This design was run with a modified .lib file in place of the original IHP SG13G2 PDK's. Gate delays, capacitances and power were changed (see the excerpt below), so these are not the results of the original IHP SG13G2. The PDK's .lef, .gds and wire RC files are unchanged.

<file path="src/rtl/dcache_responder_if.sv">
// Memory-stage word port and line-granular physical-memory port of the data cache.
// The slave modport is the cache's view; master is the requester/memory side.
interface dcache_responder_if;
  logic         mem_read;
  logic         mem_write;
  logic [3:0]   mem_byte_enable;
  logic [31:0]  mem_address;
  logic [31:0]  mem_wdata;
  logic [31:0]  mem_rdata;
  logic         mem_resp;

  logic         pmem_read;
  logic         pmem_write;
  logic [31:0]  pmem_address;
  logic [255:0] pmem_wdata;
  logic [255:0] pmem_rdata;
  logic         pmem_resp;

  modport master (
    output mem_read, mem_write, mem_byte_enable, mem_address, mem_wdata,
    output pmem_rdata, pmem_resp,
    input  mem_rdata, mem_resp,
    input  pmem_read, pmem_write, pmem_address, pmem_wdata
  );

  modport slave (
    input  mem_read, mem_write, mem_byte_enable, mem_address, mem_wdata,
    input  pmem_rdata, pmem_resp,
    output mem_rdata, mem_resp,
    output pmem_read, pmem_write, pmem_address, pmem_wdata
  );
endinterface

</file>
<file path="src/rtl/dcache_responder.sv">
// Direct-mapped, write-back, write-allocate data cache of 32-byte lines serving word
// reads and byte-enabled writes; misses go through writeback/allocate on the line port.
module dcache_responder #(
  parameter int unsigned S_INDEX = 3
) (
  input  logic               clk,
  input  logic               rst,
  dcache_responder_if.slave  bus
);

  localparam int unsigned NSETS  = 1 << S_INDEX;
  localparam int unsigned TAG_W  = 32 - 5 - S_INDEX;
  localparam int unsigned LINE_W = 256;

  typedef enum logic [1:0] {
    IDLE      = 2'd0,
    RESP      = 2'd1,
    WRITEBACK = 2'd2,
    ALLOCATE  = 2'd3
  } state_e;

  state_e state_q, state_d;

  logic [LINE_W-1:0] data_q [NSETS];
  logic [TAG_W-1:0]  tag_q  [NSETS];
  logic [NSETS-1:0]  valid_q;
  logic [NSETS-1:0]  dirty_q;

  logic              mem_resp_q, mem_resp_d;
  logic [31:0]       mem_rdata_q, mem_rdata_d;
  logic              pmem_read_q, pmem_read_d;
  logic              pmem_write_q, pmem_write_d;
  logic [31:0]       pmem_address_q, pmem_address_d;
  logic [LINE_W-1:0] pmem_wdata_q, pmem_wdata_d;

  logic [S_INDEX-1:0] idx;
  logic [TAG_W-1:0]   tag;
  logic [2:0]         word;
  logic               req;
  logic               is_write;
  logic               hit;
  logic               victim_dirty;
  logic [LINE_W-1:0]  cur_line;
  logic [LINE_W-1:0]  wr_line;
  logic [31:0]        cur_word;
  logic [7:0]         lane_lsb;
  logic               fill_we;
  logic               hit_we;
  logic               dirty_set;
  logic [1:0]         unused_addr_bits;

  assign idx              = bus.mem_address[5 +: S_INDEX];
  assign tag              = bus.mem_address[31 -: TAG_W];
  assign word             = bus.mem_address[4:2];
  assign unused_addr_bits = bus.mem_address[1:0];
  assign req              = bus.mem_read | bus.mem_write;
  assign is_write         = bus.mem_write;
  assign cur_line         = data_q[idx];
  assign cur_word         = cur_line[{word, 5'd0} +: 32];
  assign hit              = valid_q[idx] && (tag_q[idx] == tag);
  assign victim_dirty     = valid_q[idx] && dirty_q[idx];

  // Merge the enabled write lanes into the addressed line.
  always_comb begin
    wr_line  = cur_line;
    lane_lsb = '0;
    for (int b = 0; b < 4; b++) begin
      lane_lsb = {word, 2'(b), 3'd0};
      if (bus.mem_byte_enable[b]) begin
        wr_line[lane_lsb +: 8] = bus.mem_wdata[8*b +: 8];
      end
    end
  end

  always_ff @(posedge clk or negedge rst) begin
    if (!rst) begin
      state_q <= IDLE;
    end else begin
      state_q <= state_d;
    end
  end

  // Next state, array write enables and next values of the registered outputs.
  always_comb begin
    state_d     = state_q;
    mem_rdata_d = mem_rdata_q;
    fill_we     = 1'b0;
    hit_we      = 1'b0;
    dirty_set   = 1'b0;

    unique case (state_q)
      IDLE: begin
        if (req) begin
          if (hit) begin
            if (is_write) begin
              hit_we    = 1'b1;
              dirty_set = |bus.mem_byte_enable;
            end else begin
              mem_rdata_d = cur_word;
            end
            state_d = RESP;
          end else if (victim_dirty) begin
            state_d = WRITEBACK;
          end else begin
            state_d = ALLOCATE;
          end
        end
      end
      RESP: begin
        state_d = IDLE;
      end
      WRITEBACK: begin
        if (bus.pmem_resp) begin
          state_d = ALLOCATE;
        end
      end
      ALLOCATE: begin
        if (bus.pmem_resp) begin
          fill_we = 1'b1;
          state_d = IDLE;
        end
      end
      default: begin
        state_d = IDLE;
      end
    endcase

    // Outputs are registered from the state being entered so they line up with it.
    mem_resp_d     = (state_d == RESP);
    pmem_write_d   = (state_d == WRITEBACK);
    pmem_read_d    = (state_d == ALLOCATE);
    pmem_wdata_d   = '0;
    pmem_address_d = '0;
    if (state_d == WRITEBACK) begin
      pmem_wdata_d   = cur_line;
      pmem_address_d = {tag_q[idx], idx, 5'd0};
    end else if (state_d == ALLOCATE) begin
      pmem_address_d = {bus.mem_address[31:5], 5'd0};
    end
  end

  always_ff @(posedge clk or negedge rst) begin
    if (!rst) begin
      mem_resp_q     <= 1'b0;
      mem_rdata_q    <= '0;
      pmem_read_q    <= 1'b0;
      pmem_write_q   <= 1'b0;
      pmem_address_q <= '0;
      pmem_wdata_q   <= '0;
    end else begin
      mem_resp_q     <= mem_resp_d;
      mem_rdata_q    <= mem_rdata_d;
      pmem_read_q    <= pmem_read_d;
      pmem_write_q   <= pmem_write_d;
      pmem_address_q <= pmem_address_d;
      pmem_wdata_q   <= pmem_wdata_d;
    end
  end

  // Line state bits; a fill aborted by reset never reaches the valid update.
  always_ff @(posedge clk or negedge rst) begin
    if (!rst) begin
      valid_q <= '0;
      dirty_q <= '0;
    end else if (fill_we) begin
      valid_q[idx] <= 1'b1;
      dirty_q[idx] <= 1'b0;
    end else if (hit_we && dirty_set) begin
      dirty_q[idx] <= 1'b1;
    end
  end

  always_ff @(posedge clk) begin
    if (fill_we) begin
      data_q[idx] <= bus.pmem_rdata;
      tag_q[idx]  <= tag;
    end else if (hit_we) begin
      data_q[idx] <= wr_line;
    end
  end

  assign bus.mem_resp     = mem_resp_q;
  assign bus.mem_rdata    = mem_rdata_q;
  assign bus.pmem_read    = pmem_read_q;
  assign bus.pmem_write   = pmem_write_q;
  assign bus.pmem_address = pmem_address_q;
  assign bus.pmem_wdata   = pmem_wdata_q;

endmodule

</file>
<file path="src/flat_wrapper.sv">
// flat-port wrapper written by rule: the top's interface ports become plain ports
module dcache_responder_flat 
#(
  parameter int unsigned S_INDEX = 3
)
  (clk, rst, bus_mem_read, bus_mem_write, bus_mem_byte_enable, bus_mem_address, bus_mem_wdata, bus_pmem_rdata, bus_pmem_resp, bus_mem_rdata, bus_mem_resp, bus_pmem_read, bus_pmem_write, bus_pmem_address, bus_pmem_wdata);
  dcache_responder_if bus_i ();
  input  logic clk;
  input  logic rst;
  input wire logic [$bits(bus_i.mem_read)-1:0] bus_mem_read;
  input wire logic [$bits(bus_i.mem_write)-1:0] bus_mem_write;
  input wire logic [$bits(bus_i.mem_byte_enable)-1:0] bus_mem_byte_enable;
  input wire logic [$bits(bus_i.mem_address)-1:0] bus_mem_address;
  input wire logic [$bits(bus_i.mem_wdata)-1:0] bus_mem_wdata;
  input wire logic [$bits(bus_i.pmem_rdata)-1:0] bus_pmem_rdata;
  input wire logic [$bits(bus_i.pmem_resp)-1:0] bus_pmem_resp;
  output wire logic [$bits(bus_i.mem_rdata)-1:0] bus_mem_rdata;
  output wire logic [$bits(bus_i.mem_resp)-1:0] bus_mem_resp;
  output wire logic [$bits(bus_i.pmem_read)-1:0] bus_pmem_read;
  output wire logic [$bits(bus_i.pmem_write)-1:0] bus_pmem_write;
  output wire logic [$bits(bus_i.pmem_address)-1:0] bus_pmem_address;
  output wire logic [$bits(bus_i.pmem_wdata)-1:0] bus_pmem_wdata;
  assign bus_i.mem_read = bus_mem_read;
  assign bus_i.mem_write = bus_mem_write;
  assign bus_i.mem_byte_enable = bus_mem_byte_enable;
  assign bus_i.mem_address = bus_mem_address;
  assign bus_i.mem_wdata = bus_mem_wdata;
  assign bus_i.pmem_rdata = bus_pmem_rdata;
  assign bus_i.pmem_resp = bus_pmem_resp;
  assign bus_mem_rdata = bus_i.mem_rdata;
  assign bus_mem_resp = bus_i.mem_resp;
  assign bus_pmem_read = bus_i.pmem_read;
  assign bus_pmem_write = bus_i.pmem_write;
  assign bus_pmem_address = bus_i.pmem_address;
  assign bus_pmem_wdata = bus_i.pmem_wdata;
  dcache_responder #(.S_INDEX(S_INDEX)) u_core (.clk(clk), .rst(rst), .bus(bus_i));
endmodule
</file>
<file path="config.mk">
export PLATFORM = ihp-sg13g2
export DESIGN_NAME = dcache_responder_flat
export DESIGN_NICKNAME = d
export VERILOG_FILES = /design/src/rtl/dcache_responder_if.sv /design/src/rtl/dcache_responder.sv /design/src/flat_wrapper.sv
export SDC_FILE = /design/constraint.sdc
export NUM_CORES = 2
export LEC_CHECK = 0
export BUFFER_PORTS_ARGS = -buffer_cell sg13g2_buf_2
export CORE_MARGIN = 24
export CORE_UTILIZATION = 45
export DETAILED_ROUTE_END_ITERATION = 8
export GPL_ROUTABILITY_DRIVEN = 0
export HOLD_SLACK_MARGIN = 0.15
export LIB_FILES = /design/modified/sg13g2_stdcell_typ_1p20V_25C.lib
export SLEW_MARGIN = 25
export SYNTH_ARGS = -nofsm -noshare
export SYNTH_HDL_FRONTEND = slang
export SYNTH_SLANG_ARGS = --single-unit
</file>
<file path="constraint.sdc">
create_clock -name clk -period 3.65 [get_ports clk]
set_input_delay 0.5475 -clock clk [delete_from_list [all_inputs] [get_ports clk]]
set_output_delay 0.5475 -clock clk [all_outputs]
set_load 0.03 [all_outputs]
</file>
<file path="ihp-sg13g2_excerpts/config.mk">
# Some lines of ihp-sg13g2/config.mk
# The design's config.mk overrides what is set with ?=.
export DONT_USE_CELLS += \
sg13g2_lgcp_1 \
sg13g2_sighold \
sg13g2_slgcp_1 \
sg13g2_dfrbp_2
export IO_PLACER_V ?= Metal2
export IO_PLACER_H ?= Metal3
export MIN_ROUTING_LAYER    ?= Metal2
export MAX_ROUTING_LAYER    ?= Metal5
</file>
<file path="ihp-sg13g2_excerpts/tech.lef">
# Some lines of ihp-sg13g2/lef/sg13g2_tech.lef
LAYER Metal2
  TYPE ROUTING ;
  DIRECTION VERTICAL ;
  PITCH 0.48 ;
  WIDTH 0.20 ;
END Metal2
LAYER Metal3
  TYPE ROUTING ;
  DIRECTION HORIZONTAL ;
  PITCH 0.42 ;
  WIDTH 0.20 ;
END Metal3
LAYER Metal4
  TYPE ROUTING ;
  DIRECTION VERTICAL ;
  PITCH 0.48 ;
  WIDTH 0.20 ;
END Metal4
LAYER Metal5
  TYPE ROUTING ;
  DIRECTION HORIZONTAL ;
  PITCH 0.42 ;
  WIDTH 0.20 ;
END Metal5
# Some lines of ihp-sg13g2/lef/sg13g2_stdcell.lef
SITE CoreSite
  CLASS CORE ;
  SIZE 0.48 BY 3.78 ;
END CoreSite
</file>
<file path="ihp-sg13g2_excerpts/setRC.tcl">
# Some lines of ihp-sg13g2/setRC.tcl
# kohm/um and pF/um, for estimates until the routed wires are extracted.
set_layer_rc -layer Metal2 -resistance 2.53519E-03 -capacitance 1.69121E-04
set_layer_rc -layer Metal3 -resistance 1.54329E-03 -capacitance 1.82832E-04
set_layer_rc -layer Metal4 -resistance 6.31424E-04 -capacitance 1.66454E-04
set_layer_rc -layer Metal5 -resistance 6.84051E-04 -capacitance 8.57431E-05
set_wire_rc -signal -resistance 2.07259E-03 -capacitance 1.73072E-04
set_wire_rc -clock -resistance 2.48603E-03 -capacitance 1.44812E-04
</file>
<file path="ihp-sg13g2_excerpts/modified/cells.lib">
/* Modified .lib (not the original IHP SG13G2 values) */
/* An excerpt, not the whole library; the values are the modified ones that the flow read. Cells:
   for some kinds of gate, the type with the most instances after synthesis. Some cells of the worst
   setup path after layout are included. Some of that path's arcs have their delay table, with only
   the index points near the path's slews and loads. Of an arc's conditions, only those that set its
   delay on the path are kept. The other tables are samples, cut to their first index points. Other
   cells, attributes and tables are omitted. */
/* /design/modified/sg13g2_stdcell_typ_1p20V_25C.lib (modified) */
library (sg13g2_stdcell_typ_1p20V_25C) {
  delay_model : table_lookup;
  capacitive_load_unit (1,pf);
  leakage_power_unit : "1pW";
  time_unit : "1ns";
  voltage_unit : "1V";
  input_threshold_pct_fall : 50;
  input_threshold_pct_rise : 50;
  nom_voltage : 1.2;
  output_threshold_pct_fall : 50;
  output_threshold_pct_rise : 50;
  slew_lower_threshold_pct_fall : 20;
  slew_lower_threshold_pct_rise : 20;
  slew_upper_threshold_pct_fall : 80;
  slew_upper_threshold_pct_rise : 80;
  power_lut_template (POWER_7x7ds1) {
    variable_1 : input_transition_time;
    variable_2 : total_output_net_capacitance;
  }
  lu_table_template (TIMING_DELAY_7x7ds1) {
    variable_1 : input_net_transition;
    variable_2 : total_output_net_capacitance;
  }
  power_lut_template (passive_POWER_7x1ds1) {
    variable_1 : input_transition_time;
  }
  cell (sg13g2_a221oi_1) {
    area : 14.5152;
    cell_leakage_power : 260.462;
    pin (Y) {
      direction : "output";
      function : "!((A1*A2)+(B1*B2)+C1)";
      max_capacitance : 0.3;
      timing () {
        related_pin : "B1";
        timing_sense : negative_unate;
        timing_type : combinational;
        when : "(A1 * !A2 * B2 * !C1)";
        cell_rise (TIMING_DELAY_7x7ds1) {
          index_1 ("0.0966, 0.174");
          index_2 ("0.001, 0.0234");
          values ( \
            "0.180715, 0.482406", \
            "0.209547, 0.520837" \
          );
        }
      }
      internal_power () {
        related_pin : "C1";
        rise_power (POWER_7x7ds1) {
          index_1 ("0.0186, 0.0966, 0.174");
          index_2 ("0.001, 0.0234");
          values ( \
            "0.00288349, 0.00312526", \
            "0.00277263, 0.00294035", \
            "0.00287677, 0.00294418" \
          );
        }
      }
    }
    pin (A1) {
      direction : "input";
      capacitance : 0.00234357;
    }
    pin (A2) {
      direction : "input";
      capacitance : 0.00237195;
    }
    pin (B1) {
      direction : "input";
      capacitance : 0.00231038;
    }
    pin (B2) {
      direction : "input";
      capacitance : 0.00238627;
    }
    pin (C1) {
      direction : "input";
      capacitance : 0.00225616;
    }
  }
  cell (sg13g2_and4_1) {
    area : 14.5152;
    cell_leakage_power : 229.383;
    pin (X) {
      direction : "output";
      function : "(A*B*C*D)";
      max_capacitance : 0.3;
      timing () {
        related_pin : "D";
        timing_sense : positive_unate;
        timing_type : combinational;
        cell_fall (TIMING_DELAY_7x7ds1) {
          index_1 ("0.0186, 0.0966, 0.174");
          index_2 ("0.0234, 0.039, 0.0648, 0.108");
          values ( \
            "0.196141, 0.247799, 0.331686, 0.470886", \
            "0.254732, 0.306418, 0.390265, 0.529539", \
            "0.297713, 0.349337, 0.433372, 0.572769" \
          );
        }
      }
    }
    pin (A) {
      direction : "input";
      capacitance : 0.00158775;
    }
    pin (B) {
      direction : "input";
      capacitance : 0.00167218;
    }
    pin (C) {
      direction : "input";
      capacitance : 0.0016691;
    }
    pin (D) {
      direction : "input";
      capacitance : 0.00167443;
    }
  }
  cell (sg13g2_buf_1) {
    area : 7.2576;
    cell_leakage_power : 208.499;
    pin (X) {
      direction : "output";
      function : "A";
      max_capacitance : 0.3;
    }
    pin (A) {
      direction : "input";
      capacitance : 0.00165227;
    }
  }
  cell (sg13g2_buf_2) {
    area : 9.072;
    pin (X) {
      direction : "output";
      function : "A";
      max_capacitance : 0.6;
      timing () {
        related_pin : "A";
        timing_sense : positive_unate;
        timing_type : combinational;
        cell_fall (TIMING_DELAY_7x7ds1) {
          index_1 ("0.0966, 0.174, 0.3294");
          index_2 ("0.0468, 0.078");
          values ( \
            "0.177765, 0.216863", \
            "0.206357, 0.245624", \
            "0.248992, 0.288195" \
          );
        }
      }
    }
    pin (A) {
      direction : "input";
      capacitance : 0.00191206;
    }
  }
  cell (sg13g2_dfrbpq_1) {
    area : 48.9888;
    cell_leakage_power : 745.353;
    pin (Q) {
      direction : "output";
      function : "IQ";
      max_capacitance : 0.3;
      timing () {
        related_pin : "CLK";
        timing_sense : non_unate;
        timing_type : rising_edge;
        cell_rise (TIMING_DELAY_7x7ds1) {
          index_1 ("0.0186, 0.0966, 0.174");
          index_2 ("0.001, 0.0234");
          values ( \
            "0.206332, 0.292454", \
            "0.255926, 0.342807", \
            "0.289809, 0.37653" \
          );
        }
      }
    }
    pin (CLK) {
      direction : "input";
      capacitance : 0.00221574;
      internal_power () {
        rise_power (passive_POWER_7x1ds1) {
          index_1 ("0.0186, 0.0966, 0.174");
          values ( \
            "0.0142504, 0.013752, 0.0137861" \
          );
        }
      }
    }
    pin (D) {
      direction : "input";
      capacitance : 0.0011357;
    }
    pin (RESET_B) {
      direction : "input";
      capacitance : 0.00406933;
    }
    ff (IQ,IQN) {
      clear : "RESET_B'";
      clocked_on : "CLK";
      next_state : "D";
    }
  }
  cell (sg13g2_inv_1) {
    area : 5.4432;
    cell_leakage_power : 133.567;
    pin (Y) {
      direction : "output";
      function : "!(A)";
      max_capacitance : 0.3;
      timing () {
        related_pin : "A";
        timing_sense : negative_unate;
        timing_type : combinational;
        cell_rise (TIMING_DELAY_7x7ds1) {
          index_1 ("0.0186, 0.0966, 0.174");
          index_2 ("0.001, 0.0234, 0.039");
          values ( \
            "0.0228268, 0.0942356, 0.142232", \
            "0.0442151, 0.141391, 0.1913", \
            "0.0548998, 0.178743, 0.234473" \
          );
        }
      }
    }
    pin (A) {
      direction : "input";
      capacitance : 0.00192119;
    }
  }
  cell (sg13g2_mux2_1) {
    area : 18.144;
    cell_leakage_power : 549.336;
    pin (X) {
      direction : "output";
      function : "(!S*A0)+(S*A1)";
      max_capacitance : 0.3;
      timing () {
        related_pin : "A0";
        timing_sense : positive_unate;
        timing_type : combinational;
        cell_rise (TIMING_DELAY_7x7ds1) {
          index_1 ("0.0186, 0.0966");
          index_2 ("0.001, 0.0234");
          values ( \
            "0.112756, 0.213546", \
            "0.163441, 0.264706" \
          );
        }
      }
    }
    pin (A0) {
      direction : "input";
      capacitance : 0.00222444;
    }
    pin (A1) {
      direction : "input";
      capacitance : 0.00230769;
    }
    pin (S) {
      direction : "input";
      capacitance : 0.00404025;
    }
  }
  cell (sg13g2_nand2_1) {
    area : 7.2576;
    cell_leakage_power : 114.556;
    pin (Y) {
      direction : "output";
      function : "!(A*B)";
      max_capacitance : 0.3;
      timing () {
        related_pin : "A";
        timing_sense : negative_unate;
        timing_type : combinational;
        cell_rise (TIMING_DELAY_7x7ds1) {
          index_1 ("0.0186, 0.0966");
          index_2 ("0.001, 0.0234, 0.039");
          values ( \
            "0.0279431, 0.106838, 0.160018", \
            "0.0537579, 0.159301, 0.214378" \
          );
        }
      }
    }
    pin (A) {
      direction : "input";
      capacitance : 0.00282821;
    }
    pin (B) {
      direction : "input";
      capacitance : 0.00291856;
    }
  }
  cell (sg13g2_nand2b_1) {
    area : 9.072;
    pin (Y) {
      direction : "output";
      function : "!(!A_N*B)";
      max_capacitance : 0.3;
      timing () {
        related_pin : "B";
        timing_sense : negative_unate;
        timing_type : combinational;
        cell_fall (TIMING_DELAY_7x7ds1) {
          index_1 ("0.0186, 0.0966");
          index_2 ("0.001, 0.0234, 0.039");
          values ( \
            "0.0465621, 0.162982, 0.241648", \
            "0.075238, 0.206598, 0.286402" \
          );
        }
      }
    }
    pin (A_N) {
      direction : "input";
      capacitance : 0.00219734;
    }
    pin (B) {
      direction : "input";
      capacitance : 0.00296486;
    }
  }
  cell (sg13g2_nor2_1) {
    area : 7.2576;
    cell_leakage_power : 99.5082;
    pin (Y) {
      direction : "output";
      function : "!(A+B)";
      max_capacitance : 0.3;
      internal_power () {
        related_pin : "B";
        rise_power (POWER_7x7ds1) {
          index_1 ("0.0186, 0.0966");
          index_2 ("0.001, 0.0234, 0.039");
          values ( \
            "0.00197527, 0.00234472, 0.00234694", \
            "0.0019015, 0.00212074, 0.00215215" \
          );
        }
      }
    }
    pin (A) {
      direction : "input";
      capacitance : 0.00304068;
    }
    pin (B) {
      direction : "input";
      capacitance : 0.00291906;
    }
  }
  cell (sg13g2_nor2_2) {
    area : 10.8864;
    pin (Y) {
      direction : "output";
      function : "!(A+B)";
      max_capacitance : 0.3;
      timing () {
        related_pin : "B";
        timing_sense : negative_unate;
        timing_type : combinational;
        cell_rise (TIMING_DELAY_7x7ds1) {
          index_1 ("0.174, 0.3294");
          index_2 ("0.001, 0.0234");
          values ( \
            "0.0944619, 0.245652", \
            "0.116724, 0.311595" \
          );
        }
      }
    }
    pin (A) {
      direction : "input";
      capacitance : 0.00580332;
    }
    pin (B) {
      direction : "input";
      capacitance : 0.00560432;
    }
  }
  cell (sg13g2_o21ai_1) {
    area : 9.072;
    cell_leakage_power : 187.427;
    pin (Y) {
      direction : "output";
      function : "!((A1+A2)*B1)";
      max_capacitance : 0.3;
      timing () {
        related_pin : "B1";
        timing_sense : negative_unate;
        timing_type : combinational;
        when : "(!A1 * A2)";
        cell_fall (TIMING_DELAY_7x7ds1) {
          index_1 ("0.0186, 0.0966");
          index_2 ("0.001, 0.0234, 0.039");
          values ( \
            "0.0421348, 0.173081, 0.261765", \
            "0.0708198, 0.227569, 0.317588" \
          );
        }
      }
    }
    pin (A1) {
      direction : "input";
      capacitance : 0.00232637;
    }
    pin (A2) {
      direction : "input";
      capacitance : 0.00230501;
    }
    pin (B1) {
      direction : "input";
      capacitance : 0.00221464;
    }
  }
  cell (sg13g2_or2_1) {
    area : 9.072;
    cell_leakage_power : 152.81;
    pin (X) {
      direction : "output";
      function : "(A+B)";
      max_capacitance : 0.3;
      timing () {
        related_pin : "A";
        timing_sense : positive_unate;
        timing_type : combinational;
        cell_rise (TIMING_DELAY_7x7ds1) {
          index_1 ("0.0186, 0.0966");
          index_2 ("0.001, 0.0234, 0.039");
          values ( \
            "0.0653854, 0.141916, 0.192298", \
            "0.108495, 0.185632, 0.236076" \
          );
        }
      }
    }
    pin (A) {
      direction : "input";
      capacitance : 0.00239469;
    }
    pin (B) {
      direction : "input";
      capacitance : 0.00222821;
    }
  }
  cell (sg13g2_tiehi) {
    area : 7.2576;
    cell_leakage_power : 117.294;
    pin (L_HI) {
      direction : "output";
      function : "1";
    }
  }
  cell (sg13g2_xnor2_1) {
    area : 14.5152;
    cell_leakage_power : 251.249;
    pin (Y) {
      direction : "output";
      function : "!(A^B)";
      max_capacitance : 0.3;
      timing () {
        related_pin : "A";
        timing_sense : non_unate;
        timing_type : combinational;
        cell_rise (TIMING_DELAY_7x7ds1) {
          index_1 ("0.0186, 0.0966, 0.174");
          index_2 ("0.001, 0.0234, 0.039");
          values ( \
            "0.0522203, 0.178958, 0.265293", \
            "0.0786603, 0.20984, 0.296524", \
            "0.0950853, 0.236512, 0.323945" \
          );
        }
      }
    }
    pin (A) {
      direction : "input";
      capacitance : 0.00387904;
    }
    pin (B) {
      direction : "input";
      capacitance : 0.00351093;
    }
  }
}
</file>
(results with the modified .lib)
; Word-level counts from Yosys, hierarchy flattened
; Memories as Yosys holds them, arrays and structs flattened.
; Index checks and enable logic that the tools add are counted.
[totals]
register_bits = 341
ram_bits = 2240
inputBits = 329
out_inout_bits = 323
word_cells = 89
mem_count = 2
[memory_table]
columns = name, words, word_bits, rd, rd_clocked_by_memory_dff, write_ports, line
row1 = u_core.data_q, 8, 256, 1, 0, 1, dcache_responder.sv:24  ; logic [LINE_W-1:0] data_q [NSETS];
row2 = u_core.tag_q, 8, 24, 1, 0, 1, dcache_responder.sv:25  ; logic [TAG_W-1:0] tag_q [NSETS];
[classes]
add_sub_neg = 4
order_cmp = 2
n_eq_ne = 7
shift = 9
mux = 41
bitwise = 7
reduce_logical = 8
[ops]
columns = cell, n
row1 = $mux 256, 6
row2 = $bwmux 256, 4
row3 = $shift 8x10->256 const A, 4
row4 = $shiftx 8x10->256, 4
row5 = $shiftx 256x9->32, 1
row6 = $mux 32, 2
row7 = $neg 8->10, 4
row8 = $eq 24x24->1, 1
row9 = $mux 1, 19
row10 = $mux 8, 2
row11 = $or 8x8->8, 2
row12 = $and 8x8->8, 1
row13 = $eq 2x2->1 const B, 4
row14 = $mux 2, 4
row15 = $not 8->8, 1
row16 = $pmux 2 s4, 1
row17 = $bmux 1 s3, 2
row18 = $eq 2x1->1 const B, 2
row19 = $logic_and 1x1->1, 4
row20 = $lt 3x4->1 const B, 1
row21 = $reduce_and 4->1, 1
row22 = $reduce_or 4->1, 1
row23 = $demux 1 s3, 1
row24 = $ge 3x1->1 const B, 1
row25 = other kinds (4), 5

; Depth between registers and ports, before layout
[logic_depth]
word_depth = 11
depth_mapped = 21
ltp_nobuf = 9

; Worst setup path before layout
; OpenSTA, ideal clock, no wires.
[synth_timing]
path_kind = input -> register
start = in bus_mem_address[5]
end = mem u_core.data_q[0][234]
setup_ns = 0.198
arrival_ns = 2.968
required_ns = 3.452
path_slack_ns = 0.483
cell_stages = 18
n_path_buf = 9
path_cell_list = buf_8 > buf_16 > buf_16 > mux2_1 > mux4_1 > a221oi_1 > xnor2_1 > nor4_2 > and4_1 > buf_8 > nand4_1 > buf_4 > and2_1 > buf_4 > buf_8 > buf_16 > buf_16 > a221oi_1
[synth_via]
elab_chain_len = 10
word_cells_on_any_way = 22
classes_between = eq/ne (1) / mux (17) / bitwise (1) / reduce/logical (1) / memory (2)
[synth_lines]
columns = element, line
row1 = start: declaration, flat_wrapper.sv:13  ; input wire logic [$bits(bus_i.mem_address)-1:0] bus_mem_address;
row2 = "$mem_v2 8x24, or another cell as far along", n/a
row3 = "$eq 24x24->1, or another cell as far along", dcache_responder.sv:60  ; assign hit = valid_q[idx] && (tag_q[idx] == tag);
row4 = $logic_and 1x1->1 / $mux 256 (equally long branches), "dcache_responder.sv:60, dcache_responder.sv:69"
row5 = $mux 1 / $bwmux 256 (equally long branches), "dcache_responder.sv:94, dcache_responder.sv:70"
row6 = $mux 1 / $mux 256 (equally long branches), "dcache_responder.sv:93, dcache_responder.sv:69"
row7 = $mux 1 / $bwmux 256 (equally long branches), "dcache_responder.sv:91, dcache_responder.sv:70"
row8 = $mux 1 / $mux 256 (equally long branches), "dcache_responder.sv:177, dcache_responder.sv:69"
row9 = $mux 1 / $bwmux 256 (equally long branches), "dcache_responder.sv:174, dcache_responder.sv:70"
row10 = $mux 1 (not written as such) / $mux 256 (equally long branches), "dcache_responder.sv:178, dcache_responder.sv:69"
row11 = $mux 256 (no line) / $or 1x1->1 (equally long branches), n/a
row12 = end: declaration, dcache_responder.sv:24
; Parallel ways exist; a longest one is shown, timed or not. The select of a mux whose other input is x is not followed.

; Worst setup path after layout
[layout_timing]
start = in bus_mem_address[7]
end = mem u_core.data_q[0][182]
; Same word-level chain as after synthesis.

; Cells and area after synthesis, for the excerpt's cell types
[synth_cells_by_type]
columns = lib_cell, n, area_um2
row1 = dfrbpq_1, 2576, 126195.1
row2 = a221oi_1, 1735, 25183.9
row3 = nor2_1, 1716, 12454.0
row4 = inv_1, 1688, 9188.1
row5 = buf_1, 1262, 9159.1
row6 = o21ai_1, 828, 7511.6
row7 = nand2_1, 799, 5798.8
row8 = buf_2, 316, 2866.8
row9 = mux2_1, 252, 4572.3
row10 = and4_1, 153, 2220.8
row11 = nand2b_1, 80, 725.8
row12 = xnor2_1, 11, 159.7
row13 = or2_1, 10, 90.7
row14 = nor2_2, 1, 10.9
row15 = tiehi, 1, 7.3
row16 = other types (22), 2415, 32157.4
row17 = total, 13843, 238302.3

; Worst setup path after layout, arc by arc
; Extracted parasitics: loads include the wires, and delays are computed at the effective capacitance, not at the whole load.
[layout_launch]
path_kind = input -> register
input_arrival_ns = 0.5475
[layout_path_arcs]
columns = lib_cell, pins, edges, wire_delay_in_ns, input_transition_ns, output_load_pF, cell_delay_ns, out_arrival_ns
row1 = buf_2, A to X, rise to rise, 0.0004, 0.0008, 0.0755, 0.1736, 0.7215
row2 = buf_2, A to X, rise to rise, 0.0033, 0.1775, 0.0250, 0.1738, 0.8986
row3 = nand2b_1, B to Y, rise to fall, 0.0001, 0.0717, 0.0293, 0.2224, 1.1211
row4 = nor2_2, B to Y, fall to rise, 0.0007, 0.2171, 0.0184, 0.2270, 1.3488
row5 = buf_2, A to X, rise to rise, 0.0002, 0.1908, 0.0748, 0.2581, 1.6071
row6 = buf_1, A to X, rise to rise, 0.0010, 0.1766, 0.0324, 0.2179, 1.8261
row7 = buf_1, A to X, rise to rise, 0.0003, 0.1535, 0.0840, 0.3673, 2.1937
row8 = buf_1, A to X, rise to rise, 0.0078, 0.3822, 0.0481, 0.3092, 2.5107
row9 = buf_1, A to X, rise to rise, 0.0001, 0.2239, 0.0305, 0.2226, 2.7334
row10 = a22oi_1, B1 to Y, rise to fall, 0.0008, 0.1456, 0.0033, 0.1284, 2.8626
row11 = and4_1, D to X, fall to fall, 0.0000, 0.0894, 0.0553, 0.3528, 3.2154
row12 = buf_1, A to X, fall to fall, 0.0003, 0.2567, 0.0043, 0.1430, 3.3587
row13 = nand2_1, A to Y, fall to rise, 0.0000, 0.0353, 0.0029, 0.0407, 3.3994
row14 = o21ai_1, B1 to Y, rise to fall, 0.0000, 0.0487, 0.0029, 0.0653, 3.4648
row15 = buf_2, A to X, fall to fall, 0.0000, 0.1241, 0.0548, 0.1972, 3.6620
row16 = a221oi_1, B1 to Y, fall to rise, 0.0010, 0.1039, 0.0074, 0.2696, 3.9326
[layout_path_end]
arrival_ns = 3.9327
required_ns = 3.9189
path_slack_ns = -0.0138

(results with the modified .lib)
==> flow_summary.ini <==
[critical_path]
reg2reg_slack_ns = 0.16
worst_r2r_endpoint = u_core.data_q[4][239]
rr_worst_depth = 14
timing.critical_path.to_type = register
worst-setup-path-type = input port to register
crit_fanout = 8
startpoint_type_of_the_worst_setup_path = input port
critical_path_arrival_ns = 3.93
reg2reg_from = u_core.tag_q[2][10]
worst_ep_required_time_ns = 3.92

[global_route]
grt_util_all_layers_pct = 16.1
antenna_violations_before_repair = 67
globalRoute.totalOverflow = 0
grt_pass1_wl_um = 1080000
number_of_global_route_vias_before_repair = 118000
grt_start_max_net_pins = 17

[placed_design]
place_ws_ns = -1.11
place.port_buffers = 644
hpwlAfterDp_um = 625000

[synthesis]
synth_seq_cells = 2576
post_synth_instance_area_um2 = 238000
synth.area.top_cells = dfrbpq_1, a221oi_1, nor2_1, a22oi_1, inv_1
synth_top_cell_by_area = dfrbpq_1
dominantRegCellSynth = dfrbpq_1
synthesis.area_per_instance_um2 = 17.2
yosys.area.top_type_share_pct = 53.0
yosysWarningCount = 1
synthDistinctLibCells = 37
postSynthCellCount = 13800
synth-seq-area-share_pct = 53.0
post-synth-top-count-cell = dfrbpq_1
synth_top_cells_by_count = dfrbpq_1, a221oi_1, nor2_1

[cts]
clk_root_buffer_cell = buf_16
ctsHtreeMaxLevel = 6
cts.clk_slew.worst_paths_ns = 0.03
cts-buffers-inserted = 391
tritoncts_num_sinks = 2576
cts_tree = built
worst_skew_pair_later_pin_latency_ns = 0.53
clk_path_buf_depth = 4

[timing]
unrepaired_setup_endpoints_after_global_routing = yes
finalCritPeriodShare_pct = 100
worst_slew_pin_slew_ns = 0.900
setup_viol_count_final = 1
skew_ns = 0.0228
fanout_violations = 4
post-route-min-period_ns = 3.66
hold-worst-slack_ns = 0.338
slew_headroom_pct = 64.1
maxClockFrequency_ghz = 0.273
post-route-worst-setup-slack_ns = -0.0138
hold_violations = 0
maxSlewViolCount = 0

[min_path]
hold_path_end = u_core.bus.pmem_address[18]
worst_hold_startpoint = bus_mem_address[18]
worstHoldPathType = input port to register
holdPathStages = 3

[drt]
drcViolationCount = 0
drtIter0Drc = 12200
drt-metal2-wl_um = 346000
post_drt_wl_per_cell_um = 42.8
metal4_wirelength_um = 78800
vias_after_detailed_routing = 123000
final_antenna_net_count = 0
detailedRoute.firstPassIterationCount = 8
routed_via_density = 6.69
metal3RoutedLength_um = 360000
detail_route.wirelength_um = 789000

[layout]
nFillCells = 28000
seqCellArea_um2 = 126000
flow.area_growth_from_synthesis_pct = 22.7
multi_input_area_um2 = 83400
final_layout_size_suffix_gt1_share_pct = 14.0
layout.nets = 18700

[run]
max_cap_viol = 0

[die]
fp.dieArea_um2 = 602000
rows = 191
die_w_um = 776
standard_cell_core_area_um2 = 525000
floorplan.initialDensity_pct = 45.4
well_tap_count = 0
die_height_um = 776
num_io_pins = 652

[power_and_ir_drop]
power_density_nw_per_um2 = 437
leakagePower_uw = 32.1
peakVddDrop_v = 0.0242
power_uw = 128000

[status]
outcome = finished, violations left
violations = max-fanout violations, negative setup slack
cell usage in the layout, fill, tap and decap left out, types with 10 or more instances in the layout:
cell type,netlist,layout
a22oi_1,890,890
buf_8,102,106
buf_16,10,521
a21o_1,388,388
mux2_1,252,252
nand2_1,799,799
nor2_1,1716,1709
and2_1,111,106
a21oi_1,81,75
nand3_1,79,79
and4_1,153,150
o21ai_1,828,828
or2_1,10,10
inv_1,1688,1688
buf_2,316,1810
antennanp,0,11
nand2b_1,80,80
nand4_1,42,42
nor2b_1,212,211
nand3b_1,16,16
xnor2_1,11,11
tiehi,1,2240
mux4_1,113,113
a221oi_1,1735,1735
buf_1,1262,1807
buf_4,329,102
dfrbpq_1,2576,2575
repair_timing:
item / in CTS / in global routing
hold buffers: 7 / 0
endpoints found under the hold margin: 7 / 0
gates resized for setup: 77 / 720
setup buffers: 2 / 46
pin swaps: 11 / 237
endpoints found under the setup margin: 1707 / 2041
cloned: 0 / 0
flip-flops by register name (all words and copies together) (netlist names):
name and flops:
u_core.bus.mem_rdata 32, u_core.state_q 2, u_core.bus.mem_resp 1, u_core.tag_q 192
u_core.bus.pmem_address 27, u_core.bus.pmem_write 1, u_core.data_q 2048, u_core.bus.pmem_read 1
u_core.valid_q 8, u_core.dirty_q 8, u_core.bus.pmem_wdata 256
cells by family (layout without fill, tap and decap cells):
logic type / Yosys count / count (layout) / share of synthesized area, %
simple gates: 3253 / 3253 / 11.0
other cells: 2 / 2256 / 0.00609
buf+inv: 3708 / 6042 / 12.1
compound gates: 3922 / 3922 / 20.1
mux: 365 / 365 / 3.73
flops: 2576 / 2576 / 53.0
xor+xnor: 17 / 17 / 0.104
layer usage:
layer	vias up	track usage (%)	share of wire (%)
Metal1	57400	-	-
Metal2	58500	35.8	44
Metal3	7200	26.8	46
Metal4	298	2.46	10
Metal5	-	0.127	0.46
critical path, cell delays in order:
cell	delay, ns
buf_2	0.17
buf_2	0.17
nand2b_1	0.22
nor2_2	0.23
buf_2	0.26
buf_1	0.22
buf_1	0.37
buf_1	0.31
buf_1	0.22
a22oi_1	0.13
and4_1	0.35
buf_1	0.14
nand2_1	0.04
o21ai_1	0.07
buf_2	0.20
a221oi_1	0.27
stage by stage:
| step | TNS (ns) | instance area [um2] | cells | utilization (%) |
|---|---|---|---|---|
| 5_1_grt | -12.40 | 292000 | 18400 | 55.6 |
| 3_5_place_dp | -1759.71 | 267000 | 17900 | 50.7 |
| 3_3_place_gp | -1704.00 | 267000 | 17900 | 50.7 |
| 2_1_floorplan | 0 | 255000 | 16100 | - |
| 4_1_cts | 0 | 286000 | 18400 | 54.5 |
| 6_report | -0.0138 | 292000 | 18400 | 55.7 |
area by class of cell:
cell class / instances / share of cell area [%]
sequential: 2576 / 43.2
clock buffer: 421 / 6.53
timing repair buffer: 3932 / 13.1
antenna: 11 / 0.0205
inverter: 1689 / 3.15
tie: 2245 / 5.57
multi-input combinational: 7557 / 28.5
power breakdown:
group          total, uW  switching, uW  internal (uW)
clock network      29700           7740          21900
registers          75900           4110          71800
logic              22300          12000          10300
how the worst max path moves through the flow:
stage | startpoint | endpoint | slack [ns] | cells after the start
after floorplan | bus_mem_address[5] | u_core.data_q[0][234] | 0.48 | 18
after global placement | bus_mem_address[6] | u_core.data_q[6][144] | -1.06 | 20
after detailed placement | bus_mem_address[6] | u_core.data_q[3][194] | -1.11 | 21
after CTS | bus_mem_address[6] | u_core.data_q[2][111] | 0.0007 | 19
after global routing | u_core.tag_q[3][10] | u_core.data_q[6][118] | -0.11 | 17
final | bus_mem_address[7] | u_core.data_q[0][182] | -0.01 | 16
Power figures use the tool's default switching activity.
